File: src/rtl/ipsxe_floating_point_accum_stim_gen_pkg.sv
// Shared types and defaults for the accumulator example-design stimulus generator.
// The DEPTH/ADDR_W defaults here must match the operand and tlast ROMs.
package ipsxe_floating_point_accum_stim_gen_pkg;

    localparam int unsigned DefDataW  = 32;
    localparam int unsigned DefAddrW  = 4;
    localparam int unsigned DefDepth  = 10;
    localparam int unsigned DefPasses = 1;

    typedef enum logic [1:0] {
        StIdle  = 2'd0,
        StRun   = 2'd1,
        StDrain = 2'd2,
        StDone  = 2'd3
    } state_e;

    function automatic logic [15:0] sat_inc(input logic [15:0] v);
        return (v == 16'hFFFF) ? v : v + 16'd1;
    endfunction

endpackage

File: src/rtl/ipsxe_floating_point_skid2.sv
// Two-entry FIFO that absorbs the one-cycle ROM read latency under backpressure.
// The head entry only changes on a pop, or on a push into an empty buffer.
module ipsxe_floating_point_skid2 #(
    parameter int unsigned WIDTH = 33
) (
    input  logic             clk,
    input  logic             rst_n,
    input  logic             push,
    input  logic [WIDTH-1:0] din,
    input  logic             pop,
    output logic [WIDTH-1:0] dout,
    output logic             full,
    output logic             empty
);

    logic [WIDTH-1:0] head_q;
    logic [WIDTH-1:0] tail_q;
    logic [1:0]       cnt_q;

    assign dout  = head_q;
    assign full  = (cnt_q == 2'd2);
    assign empty = (cnt_q == 2'd0);

    always_ff @(posedge clk or negedge rst_n) begin
        if (!rst_n) begin
            head_q <= '0;
            tail_q <= '0;
            cnt_q  <= 2'd0;
        end else begin
            unique case ({push, pop})
                2'b10: begin
                    if (cnt_q == 2'd0) begin
                        head_q <= din;
                    end else begin
                        tail_q <= din;
                    end
                    cnt_q <= cnt_q + 2'd1;
                end
                2'b01: begin
                    head_q <= tail_q;
                    cnt_q  <= cnt_q - 2'd1;
                end
                2'b11: begin
                    if (cnt_q == 2'd2) begin
                        head_q <= tail_q;
                        tail_q <= din;
                    end else begin
                        head_q <= din;
                    end
                end
                default: begin
                end
            endcase
        end
    end

endmodule

File: src/rtl/ipsxe_floating_point_accum_stim_gen.sv
// Walks the operand/tlast ROM addresses and replays their contents as an AXI4-Stream
// master sequence into the floating-point accumulator, reporting busy/done to the checker.
module ipsxe_floating_point_accum_stim_gen
    import ipsxe_floating_point_accum_stim_gen_pkg::*;
#(
    parameter int unsigned DATA_W = DefDataW,
    parameter int unsigned ADDR_W = DefAddrW,
    parameter int unsigned DEPTH  = DefDepth,
    parameter int unsigned PASSES = DefPasses
) (
    input  logic              clk,
    input  logic              rst_n,
    input  logic              start,
    output logic [ADDR_W-1:0] rom_addr,
    input  logic [DATA_W-1:0] rom_data,
    input  logic              rom_last,
    output logic              m_axis_tvalid,
    input  logic              m_axis_tready,
    output logic [DATA_W-1:0] m_axis_tdata,
    output logic              m_axis_tlast,
    output logic              busy,
    output logic              done,
    output logic [15:0]       beat_cnt
);

    state_e            state_q;
    logic [ADDR_W-1:0] addr_q;
    logic [15:0]       pass_q;
    logic              in_flight_q;
    logic              busy_q;
    logic              done_q;
    logic [15:0]       beat_cnt_q;

    logic [DATA_W:0]   head;
    logic              skid_full;
    logic              skid_empty;
    logic [1:0]        occ;
    logic              pop;
    logic              issue;
    logic              last_addr;
    logic              last_pass;
    logic              drain_empty;

    ipsxe_floating_point_skid2 #(
        .WIDTH(DATA_W + 1)
    ) u_skid (
        .clk   (clk),
        .rst_n (rst_n),
        .push  (in_flight_q),
        .din   ({rom_last, rom_data}),
        .pop   (pop),
        .dout  (head),
        .full  (skid_full),
        .empty (skid_empty)
    );

    assign occ = skid_full ? 2'd2 : (skid_empty ? 2'd0 : 2'd1);
    assign pop = m_axis_tvalid & m_axis_tready;

    // A beat leaving this cycle frees its slot in time for a read issued now, which is
    // what keeps the stream bubble-free under continuous tready.
    assign issue = (state_q == StRun) &&
                   (({1'b0, occ} + {2'b0, in_flight_q}) < (3'd2 + {2'b0, pop}));

    assign last_addr   = (addr_q == ADDR_W'(DEPTH - 1));
    assign last_pass   = (PASSES != 0) && (pass_q == 16'(PASSES - 1));
    // Skid will be empty after this edge with nothing left to land.
    assign drain_empty = !in_flight_q && ((occ == 2'd0) || ((occ == 2'd1) && pop));

    always_ff @(posedge clk or negedge rst_n) begin
        if (!rst_n) begin
            state_q     <= StIdle;
            addr_q      <= '0;
            pass_q      <= '0;
            in_flight_q <= 1'b0;
            busy_q      <= 1'b0;
            done_q      <= 1'b0;
            beat_cnt_q  <= '0;
        end else begin
            in_flight_q <= issue;
            done_q      <= 1'b0;
            if (pop) begin
                beat_cnt_q <= sat_inc(beat_cnt_q);
            end
            if (issue) begin
                if (last_addr) begin
                    addr_q <= '0;
                    pass_q <= pass_q + 16'd1;
                end else begin
                    addr_q <= addr_q + 1'b1;
                end
            end
            unique case (state_q)
                StIdle: begin
                    if (start) begin
                        state_q    <= StRun;
                        busy_q     <= 1'b1;
                        beat_cnt_q <= '0;
                        addr_q     <= '0;
                        pass_q     <= '0;
                    end
                end
                StRun: begin
                    if (issue && last_addr && last_pass) begin
                        state_q <= StDrain;
                    end
                end
                StDrain: begin
                    if (drain_empty) begin
                        state_q <= StDone;
                        busy_q  <= 1'b0;
                        done_q  <= 1'b1;
                    end
                end
                StDone: begin
                    state_q <= StIdle;
                end
                default: begin
                    state_q <= StIdle;
                end
            endcase
        end
    end

    assign rom_addr      = addr_q;
    assign m_axis_tvalid = !skid_empty;
    assign m_axis_tdata  = head[DATA_W-1:0];
    assign m_axis_tlast  = head[DATA_W];
    assign busy          = busy_q;
    assign done          = done_q;
    assign beat_cnt      = beat_cnt_q;

endmodule

File: config.mk
export PLATFORM = ihp-sg13g2
export DESIGN_NAME = ipsxe_floating_point_accum_stim_gen
export DESIGN_NICKNAME = d
export VERILOG_FILES = /design/src/rtl/ipsxe_floating_point_accum_stim_gen_pkg.sv /design/src/rtl/ipsxe_floating_point_skid2.sv /design/src/rtl/ipsxe_floating_point_accum_stim_gen.sv
export SDC_FILE = /design/constraint.sdc
export NUM_CORES = 1
export LEC_CHECK = 0
export BUFFER_PORTS_ARGS = -buffer_cell sg13g2_buf_1
export CELL_PAD_IN_SITES_DETAIL_PLACEMENT = 1
export CELL_PAD_IN_SITES_GLOBAL_PLACEMENT = 2
export CORE_MARGIN = 20
export CORE_UTILIZATION = 42
export CTS_CLUSTER_DIAMETER = 200
export DETAILED_ROUTE_END_ITERATION = 10
export GPL_TIMING_DRIVEN = 0
export PLACE_DENSITY = 0.93
export SKIP_CTS_REPAIR_TIMING = 1
export SYNTH_ARGS = -nofsm -noshare
export SYNTH_HDL_FRONTEND = slang
export SYNTH_HIERARCHICAL = 1
export SYNTH_SLANG_ARGS = --single-unit
File: constraint.sdc
create_clock -name clk -period 3.7 [get_ports clk]
set_clock_uncertainty 0.2 [all_clocks]
set_input_delay 0.37 -clock clk [delete_from_list [all_inputs] [get_ports clk]]
set_output_delay 0.37 -clock clk [all_outputs]
set_load 0.02 [all_outputs]
==> metrics.md, run 1 <==
| Metric | Value |
|---|---|
| Status | `finished, violations left` |
| Failing checks | `fanout limit` |
| Max cap viols | `0` |
| Period minus WS final | `2.043 ns` |
| Fin nets | `705` |
| Crit path max-delay cell type | `dfrbpq_1` |
| Final Wtd Congestion | `0.5201` |
| Via count | `4354` |
| GR Overflow Total | `0` |
| Crit-path max cell delay | `0.26 ns` |
| Most frequent cells in the layout | `buf_1, dfrbpq_1, nor2_1, a21oi_1, nor3_1` |
| Worst min path class | `in2reg` |
| Fmax | `489.4 MHz` |
| P_leak | `689.6 nW` |
| I/O Pins | `93` |
| Routed WL | `21420 um` |
| Clock Pin Slew Worst Setup and Hold Paths | `0.03 ns` |
| Post-Synthesis Cells | `512` |
| Peak supply drop | `0.004822 V` |
| Most common cell after layout, fill and taps aside | `buf_1` |
| Row count | `39` |
| DRC | `0` |
| Max-fanout violation count | `1` |
| Final ANT Viol Nets | `0` |
| Fillcell total | `1464` |
| Sequential area share after synthesis | `55.43%` |
| Largest net degree at the start of global routing | `17` |
| RSZ-0062 raised after global routing | `false` |
| Synth warn | `4` |
| Worst slew margin | `82.86%` |
| Arr. time, crit path | `2.02 ns` |
| Syn-to-layout area delta | `18.27%` |
| Setup_tns | `0 ns` |
| Least-Margin Pin Slew | `0.4297 ns` |
| Reg-to-reg slack, setup | `1.66 ns` |
| Sink Count | `109` |
| N_taps | `0` |
| Core area | `22290 um2` |
| Mean Syn Cell Area | `18.81 um2` |
| Crit-path cells | `nor2_2 > nand2b_1 > inv_1 > buf_8 > buf_1 > a21oi_2 > nand2_2 > buf_8 > buf_1 > mux2_1` |
| Fin. Hold Viols | `0` |
| CP max FO | `8` |
| Post-DP HPWL | `16520 um` |
| PwrDens | `430.8 nW/um2` |
| Die Y | `191.4 um` |
| Largest buffer count on any clock path | `2` |
| Diodes inserted | `0` |
| Final Total Pwr | `4.908 mW` |
| All-Layer GR Usage | `8.061%` |
| Final period utilization | `55.22%` |
| H-Tree Level Count | `4` |
| Top post-synthesis cells by area | `dfrbpq_1, mux2_1, a21oi_1` |
| Setup WS post-layout | `1.657 ns` |
| Die width | `191.4 um` |
| 1st-iter DRT viols | `226` |
| Mapped Area | `9633 um2` |
| Pre-CTS setup slack | `1.548 ns` |
| Port buffer count | `92` |
| Via density | `6.508` |
| First-pass GRT wire length | `33750 um` |
| Die area | `36650 um2` |
| Post-synth cell types | `31` |
| CP Class | `reg2reg` |
| Initial Util | `43.22%` |
| Number of buffers created by CTS | `17` |
| Synth Register Bits | `109` |
| Average routed wire per standard cell | `32.01 um` |
| DR pass1 iterations | `4` |
| Yosys top cell by area | `dfrbpq_1` |
| CTS tree | `done` |
| CP endpoint kind | `register` |
| Vias in the first global route | `4766` |
| Worst skew pair latency | `0.30 ns` |
| Final Max Slew Viols | `0` |
| Share of the synthesized area in the top cell type | `55.43%` |
| Initial antenna violation count | `0` |
| CTS root buffer | `buf_8` |
| Synthesized Nets | `549` |
| Share of cells above drive strength 1 | `6.278%` |
| Critical path required time | `3.68 ns` |
| Finish-stage setup viols | `0` |
| Critical path launch point type | `register` |
==> power by group <==
part / switching [mW] / internal, mW / total [mW]
clock: 0.341 / 0.650 / 0.991
combinational: 0.802 / 0.700 / 1.50
sequential: 0.185 / 2.23 / 2.42
total: 1.33 / 3.58 / 4.91
==> per-stage QoR <==
step                      instances  hold WS [ns]  instance area, um2  util [%]
after detailed placement        649       0.09019               10630     47.68
final                           669       0.06344               11390     51.11
after global placement          604       0.08979               10300     46.21
after CTS                       669       0.04372               11390     51.11
after floorplan                 512       0.07720                9633         -
after global routing            669       0.03461               11390     51.11
==> cell families (layout without fill, tap and decap cells) <==
logic type | count (synthesis) | count (layout) | synth area share [%]
compound gates | 111 | 111 | 11.81
buf+inv | 47 | 204 | 4.992
mux | 42 | 42 | 7.911
simple gates | 189 | 189 | 17.74
xor+xnor | 14 | 14 | 2.110
flops | 109 | 109 | 55.43
==> flip-flops by register name, indices dropped and copies added, names as in the netlist <==
register	cells
done	1
in_flight_q	1
state_q	2
beat_cnt	16
u_skid/cnt_q	2
u_skid/tail_q	33
pass_q	16
rom_addr	4
busy	1
u_skid/dout	33
==> critical path, delay by kind of cell, from the launching register on <==
| kind | cells | cell delay [ns] |
|---|---|---|
| buffers and inverters | 5 | 0.76 |
| AND/OR/NAND/NOR | 3 | 0.36 |
| flip-flops | 1 | 0.26 |
| multiplexers | 1 | 0.22 |
| AO/OA/AOI/OAI | 1 | 0.12 |
==> cells in the mapped netlist, drive strengths merged <==
cell type,instances
nor2,62
a22oi,1
nand2,14
xnor2,6
and2,8
nand4,11
nand3,10
mux2,42
nor4,12
a21o,34
or2,2
and4,4
nand2b,4
or3,6
nand3b,2
buf,28
xor2,8
nor3,44
nor2b,10
dfrbpq,109
a21oi,60
inv,19
o21ai,16
==> final timing paths <==
kind                                        startpoint                       endpoint  depth (start not counted)
max                        u_skid/cnt_q[0]$_DFFE_PN0P_  u_skid/tail_q[21]$_DFFE_PN0P_                         10
min                                        rom_data[7]     u_skid/dout[7]$_DFFE_PN0P_                          2
max reg2reg                u_skid/cnt_q[0]$_DFFE_PN0P_  u_skid/tail_q[21]$_DFFE_PN0P_                         10
min reg2reg                           busy$_DFFE_PN0P_               busy$_DFFE_PN0P_                          2
max in group asynchronous                        rst_n         state_q[0]$_DFFE_PN0P_                          4
min in group asynchronous                        rst_n  u_skid/tail_q[23]$_DFFE_PN0P_                          2
==> layer usage <==
layer   wire, um  up-vias  GRT usage, %
Metal1         -     2201             -
Metal5         0        -             0
Metal4       289        0             0
Metal2     12000     2079         21.23
Metal3      9132       74         12.08
==> cell type report <==
cell class / instances / area, um2 / share of cell area [%]
Clock buffer: 17 / 749.3 / 6.577
Sequential cell: 109 / 5340 / 46.87
Buffer: 28 / 373.8 / 3.281
Timing Repair Buffer: 137 / 994.3 / 8.728
Clock inverter: 3 / 16.33 / 0.1433
Inverter: 19 / 107.1 / 0.9396
Multi-Input combinational cell: 356 / 3812 / 33.46
(Power assumes the default switching activity.)
==> run 2, diff against run 1 <==
Settings changed: CORE_UTILIZATION 42 to 39, PLACE_DENSITY 0.93 to 0.87.
Clock period 3.7 ns to 2 ns, I/O delays scaled along.
==> metrics.md, run 2 (synthesis results as in run 1) <==
| Metric | Value |
|---|---|
| Least-Margin Pin Slew | `0.3832 ns (-0.04652 ns)` |
| CP Class | `reg2reg` |
| Max-fanout violation count | `1 (unchanged)` |
| Sink Count | `109 (unchanged)` |
| Largest buffer count on any clock path | `2 (unchanged)` |
| First-pass GRT wire length | `33530 um (-0.64%)` |
| Sw power | `2.502 mW (+88%)` |
| Reg-to-reg slack, setup | `0.14 ns (-1.51 ns)` |
| Share of cells above drive strength 1 | `7.681% (+1.4 points)` |
| Via density | `6.403 (-1.6%)` |
| Final Wtd Congestion | `0.5359 (+3.0%)` |
| Vias in the first global route | `4730 (-0.76%)` |
| Fin nets | `739 (+4.8%)` |
| Crit-path max cell delay | `0.26 ns (about the same)` |
| CTS root buffer | `buf_8` |
| Post-DP HPWL | `16730 um (+1.3%)` |
| Max cap viols | `0 (unchanged)` |
| Metal4 Resource Use GR | `0% (unchanged)` |
| Average routed wire per standard cell | `31.78 um (-0.74%)` |
| Reg2Reg Depth | `10 (unchanged)` |
| Core area | `23730 um2 (+6.5%)` |
| CTS tree | `done` |
| Failing checks | `fanout limit` |
| Routed WL | `22340 um (+4.3%)` |
| Row count | `40 (+2.6%)` |
| Die width | `197.2 um (+3.0%)` |
| Critical path required time | `1.99 ns (-1.69 ns)` |
| Fmax | `538.5 MHz (+10%)` |
| N_taps | `0 (unchanged)` |
| Finish-stage setup viols | `0 (unchanged)` |
| Metal3 usage | `11.94% (-0.14 points)` |
| H-Tree Level Count | `4 (unchanged)` |
| Int Pwr | `6.707 mW (+87%)` |
| 1st-iter DRT viols | `231 (+2.2%)` |
| Crit path max-delay cell type | `dfrbpq_1` |
| CP endpoint kind | `register` |
| Critical Path Most Common Cell | `buf_1` |
| Via count | `4501 (+3.4%)` |
| CP max FO | `8 (unchanged)` |
| Hold Startpoint | `m_axis_tready` |
| Arr. time, crit path | `1.84 ns (-0.18 ns)` |
| Final period utilization | `92.86% (+38 points)` |
| Cell depth of the worst hold path | `4 (+2)` |
| Setup WS post-layout | `0.1429 ns (-1.514 ns)` |
| Die Y | `197.2 um (+3.0%)` |
| Logic gate share of total power | `31.4% (+0.8 points)` |
| Initial Util | `40.59% (-2.6 points)` |
| Global route hottest layer | `Metal2` |
| P_leak | `756.9 nW (+9.8%)` |
| Diodes inserted | `0 (unchanged)` |
| Final Max Slew Viols | `0 (unchanged)` |
| Clock Pin Slew Worst Setup and Hold Paths | `0.03 ns (about the same)` |
| Reg2reg end | `u_skid/dout[11]$_DFFE_PN0P_` |
| Sw frac | `27.16% (+0.11 points)` |
| Largest net degree at the start of global routing | `17 (unchanged)` |
| Worst hold margin | `0.04907 ns (-0.01437 ns)` |
| Flop pwr share | `48.7% (-0.5 points)` |
| Final ANT Viol Nets | `0 (unchanged)` |
| Die area | `38870 um2 (+6.1%)` |
| Critical path launch point type | `register` |
| Worst min path class | `in2reg` |
| Pre-CTS setup slack | `-0.07097 ns (-1.619 ns)` |
| Metal2 usage | `18.90% (-2.3 points)` |
| Syn-to-layout area delta | `24.37%` |
| Most frequent cells in the layout | `buf_1, dfrbpq_1, nor2_1, a21oi_1` |
| DRC | `0 (unchanged)` |
| Crit-path cells | `nor2_2 > nand2b_1 > inv_1 > buf_8 > buf_2 > buf_1 > buf_1 > nor2_1 > nor3_1 > a21o_1` |
| Worst skew pair latency | `0.30 ns (about the same)` |
| I/O Pins | `93 (unchanged)` |
| Port buffer count | `92 (unchanged)` |
| All-Layer GR Usage | `7.514% (-0.55 points)` |
| Worst Hold End | `done$_DFF_PN0_` |
| PwrDens | `768.7 nW/um2 (+78%)` |
| Initial antenna violation count | `0 (unchanged)` |
| Clk pwr share | `19.9% (-0.3 points)` |
| Fin. Hold Viols | `0 (unchanged)` |
| RR Startpoint | `u_skid/cnt_q[0]$_DFFE_PN0P_` |
| GR Overflow Total | `0 (unchanged)` |
| Period minus WS final | `1.857 ns (-0.1860 ns)` |
| DR pass1 iterations | `4 (unchanged)` |
| Status | `finished, violations left` |
| Worst path bufs/invs | `5 (unchanged)` |
| Worst slew margin | `84.72% (+1.9 points)` |
| Peak supply drop | `0.01162 V (+140%)` |
| Most common cell after layout, fill and taps aside | `buf_1` |
| Fillcell total | `1533 (+4.7%)` |
| Top Family by Delay on Critical Path | `buffers and inverters` |
| Number of buffers created by CTS | `17 (unchanged)` |
==> run 2: cell count changes in the layout (fill, tap and decap cells not counted) <==
| cell | previous run | this run |
|---|---|---|
| buf_1 | 151 | 141 |
| buf_2 | 4 | 14 |
| buf_8 | 11 | 12 |
| dlygate4sd3_1 | 0 | 33 |
| nor3_1 | 43 | 42 |
| nor3_2 | 1 | 2 |
==> run 2: worst register-to-register path, stage by stage (launching register included) <==
cell and delay (ns):
dfrbpq_1 0.26, nor2_2 0.11, nand2b_1 0.12, inv_1 0.12, buf_8 0.11, buf_2 0.14, buf_1 0.15, buf_1 0.21
nor2_1 0.10, nor3_1 0.13, a21o_1 0.10
==> run 2: power by group through the flow <==
stage / clock [mW] / sequential [mW] / combinational [mW]
2_1_floorplan: 0 / 4.64 / 1.71
3_3_place_gp: 0 / 4.49 / 2.61
3_5_place_dp: 0 / 4.50 / 2.79
4_1_cts: 1.87 / 4.48 / 2.81
5_1_grt: 1.94 / 4.55 / 3.15
6_report: 1.83 / 4.48 / 2.89
==> run 2: worst max-delay path by stage <==
stage / depth (start not counted) / endpoint / slack [ns] / start
3_3_place_gp: 1 / u_skid/tail_q[15]$_DFFE_PN0P_ / -1.31 / rst_n
3_5_place_dp: 10 / u_skid/tail_q[21]$_DFFE_PN0P_ / -0.07 / u_skid/cnt_q[0]$_DFFE_PN0P_
2_1_floorplan: 7 / pass_q[15]$_DFF_PN0_ / 0.50 / u_skid/cnt_q[0]$_DFFE_PN0P_
5_1_grt: 10 / u_skid/dout[11]$_DFFE_PN0P_ / -0.02 / u_skid/cnt_q[0]$_DFFE_PN0P_
4_1_cts: 10 / u_skid/tail_q[18]$_DFFE_PN0P_ / -0.08 / u_skid/cnt_q[0]$_DFFE_PN0P_
6_report: 10 / u_skid/dout[11]$_DFFE_PN0P_ / 0.14 / u_skid/cnt_q[0]$_DFFE_PN0P_
==> run 2: final cells by class <==
cell class | count | area, um2 | share of cell area, %
sequential | 109 | 5340 | 44.57
clock buffer | 17 | 749.3 | 6.255
buffer | 28 | 373.8 | 3.120
clock inverter | 3 | 16.33 | 0.1363
timing repair buffer | 171 | 1575 | 13.15
inverter | 19 | 107.1 | 0.8935
multi-input combinational | 356 | 3819 | 31.88
==> run 2: stage by stage <==
stage | total power, mW | util, % | instances | area, um2 | setup TNS, ns
finish | 9.209 | 50.48 | 703 | 11980 | 0
global route | 9.639 | 50.48 | 703 | 11980 | -0.03283
CTS | 9.157 | 47.94 | 667 | 11380 | -2.291
detailed placement | 7.294 | 44.72 | 647 | 10610 | -1.354
global placement | 7.095 | 43.40 | 604 | 10300 | -138.96
floorplan | 6.350 | - | 512 | 9633 | 0
==> run 2: routing by layer <==
metal   routed length (um)  part of all wire [%]
Metal4                 212                  0.95
Metal3                9639                    43
Metal2               12490                    56
Metal5                   0                     0
==> run 3, diff against run 2 <==
Settings changed: CORE_MARGIN 20 to 17.
==> metrics.md, run 3 (synthesis results as in run 1) <==
| Metric | Value |
|---|---|
| Status | `finished, violations left` |
| Failing checks | `fanout limit` |
| Fin nets | `741 (+0.27%)` |
| CP Class | `reg2reg` |
| Vias in the first global route | `4747 (+0.36%)` |
| Core Util, Final | `49.44% (-1.0 points)` |
| CP max FO | `8 (unchanged)` |
| Least-Margin Pin Slew | `0.3522 ns (-0.03099 ns)` |
| Via density | `6.292 (-1.7%)` |
| Number of buffers created by CTS | `17 (unchanged)` |
| Average routed wire per standard cell | `30.70 um (-3.4%)` |
| Worst skew pair latency | `0.31 ns (about the same)` |
| Worst min path class | `in2reg` |
| All-Layer GR Usage | `8.000% (+0.49 points)` |
| Non-Filler Instances | `705 (+0.28%)` |
| Port buffer count | `92 (unchanged)` |
| Die width | `191.2 um (-3.0%)` |
| Max cap viols | `0 (unchanged)` |
| Clock Pin Slew Worst Setup and Hold Paths | `0.03 ns (about the same)` |
| Sink Count | `109 (unchanged)` |
| Critical path launch point type | `register` |
| 1st-iter DRT viols | `234 (+1.3%)` |
| Row count | `41 (+2.5%)` |
| Final ANT Viol Nets | `0 (unchanged)` |
| Metal4 WL | `174 um (-18%)` |
| Final Total Pwr | `9.167 mW (-0.45%)` |
| Setup_tns | `0 ns (unchanged)` |
| Diodes inserted | `0 (unchanged)` |
| DR pass1 iterations | `4 (unchanged)` |
| Peak supply drop | `0.005095 V (-56%)` |
| Arr. time, crit path | `1.87 ns (+0.03 ns)` |
| Die Y | `191.2 um (-3.0%)` |
| Finish-stage setup viols | `0 (unchanged)` |
| Worst slew margin | `85.95% (+1.2 points)` |
| Placed cells | `648 (+0.15%)` |
| Fmax | `532.1 MHz (-1.2%)` |
| Initial Util | `39.72% (-0.87 points)` |
| I/O Pins | `93 (unchanged)` |
| Setup WS post-layout | `0.1206 ns (-0.02229 ns)` |
| Largest net degree at the start of global routing | `17 (unchanged)` |
| Routed WL | `21640 um (-3.1%)` |
| Die area | `36540 um2 (-6.0%)` |
| Initial antenna violation count | `0 (unchanged)` |
| CTS root buffer | `buf_8` |
| PwrDens | `764.6 nW/um2 (-0.53%)` |
| Final Wtd Congestion | `0.5028 (-6.2%)` |
| H-Tree Level Count | `4 (unchanged)` |
| Crit-path max cell delay | `0.25 ns (about the same)` |
| Critical path required time | `1.99 ns (about the same)` |
| Most common cell after layout, fill and taps aside | `buf_1` |
| WL Metal2 | `12070 um (-3.3%)` |
| Pre-CTS setup slack | `-0.09720 ns (-0.02623 ns)` |
| Core area | `24250 um2 (+2.2%)` |
| Final Max Slew Viols | `0 (unchanged)` |
| GR Overflow Total | `0 (unchanged)` |
| First-pass GRT wire length | `33660 um (+0.39%)` |
| Dpl cell area | `10620 um2 (about the same)` |
| Fin. Hold Viols | `0 (unchanged)` |
| Post-DP HPWL | `16290 um (-2.6%)` |
| Routed wl Metal3 | `9390 um (-2.6%)` |
| N_taps | `0 (unchanged)` |
| Final Cell Area | `11990 um2 (about the same)` |
| RSZ-0062 raised after global routing | `false` |
| CP endpoint kind | `register` |
| DRC | `0 (unchanged)` |
| Most frequent cells in the layout | `buf_1, dfrbpq_1, nor2_1, a21oi_1` |
| Final period utilization | `93.97% (+1.1 points)` |
| Largest buffer count on any clock path | `2 (unchanged)` |
| CTS tree | `done` |
| Share of cells above drive strength 1 | `7.518% (-0.16 points)` |
| Worst hold margin | `0.08315 ns (+0.03408 ns)` |
| Syn-to-layout area delta | `24.47% (about the same)` |
| Crit path max-delay cell type | `dfrbpq_1` |
| Crit-path cells | `nor2_2 > nand2b_1 > inv_2 > buf_8 > buf_2 > inv_2 > buf_1 > buf_1 > a21oi_1 > nor3_1 > a21o_1` |
| Via count | `4436 (-1.4%)` |
| P_leak | `785.0 nW (+3.7%)` |
| Max-fanout violation count | `1 (unchanged)` |
| Period minus WS final | `1.879 ns (+0.02229 ns)` |
-- run 3: cell types whose count changed in the layout (fill, tap and decap cells not counted), sizes merged --
cell	before	now
buf	183	185
-- run 3: final timing paths --
| path | cells past startpoint | slack [ns] | from | to |
|---|---|---|---|---|
| min in group asynchronous | 2 | 0.14 | rst_n | u_skid/tail_q[7]$_DFFE_PN0P_ |
| max in group asynchronous | 4 | 0.88 | rst_n | u_skid/dout[24]$_DFFE_PN0P_ |
| worst max-delay path | 11 | 0.12 | u_skid/cnt_q[0]$_DFFE_PN0P_ | u_skid/dout[11]$_DFFE_PN0P_ |
| worst min-delay path | 4 | 0.08 | m_axis_tready | done$_DFF_PN0_ |
| worst min register to register | 2 | 0.11 | busy$_DFFE_PN0P_ | busy$_DFFE_PN0P_ |
| worst max register to register | 11 | 0.12 | u_skid/cnt_q[0]$_DFFE_PN0P_ | u_skid/dout[11]$_DFFE_PN0P_ |
-- run 3: area by class of cell --
class / count / area (um2)
fill: 1589 / 12260
inverter: 19 / 108.9
clock buffer: 17 / 749.3
buffer: 28 / 379.2
clock inverter: 3 / 16.33
multi-input combinational: 356 / 3819
timing repair buffer: 173 / 1577
sequential: 109 / 5340
-- run 3: metal layers --
layer	part of all wire, %	vias to the layer above	GRT usage [%]
Metal5	0	-	0
Metal4	0.80	0	0
Metal3	43	40	12.27
Metal2	56	2117	20.64
Metal1	-	2279	-
-- run 3: where the power goes --
| group | switching, mW | internal [mW] |
|---|---|---|
| Combinational | 1.48 | 1.37 |
| Sequential | 0.355 | 4.13 |
| Clock | 0.627 | 1.20 |
| Total | 2.47 | 6.70 |
-- run 3: critical path: cells and delay by family, from the launching register on --
kind	cells	cell delay (ns)
buffers and inverters	6	0.73
flip-flops	1	0.25
AND/OR/NAND/NOR	3	0.42
AO/OA/AOI/OAI	2	0.18
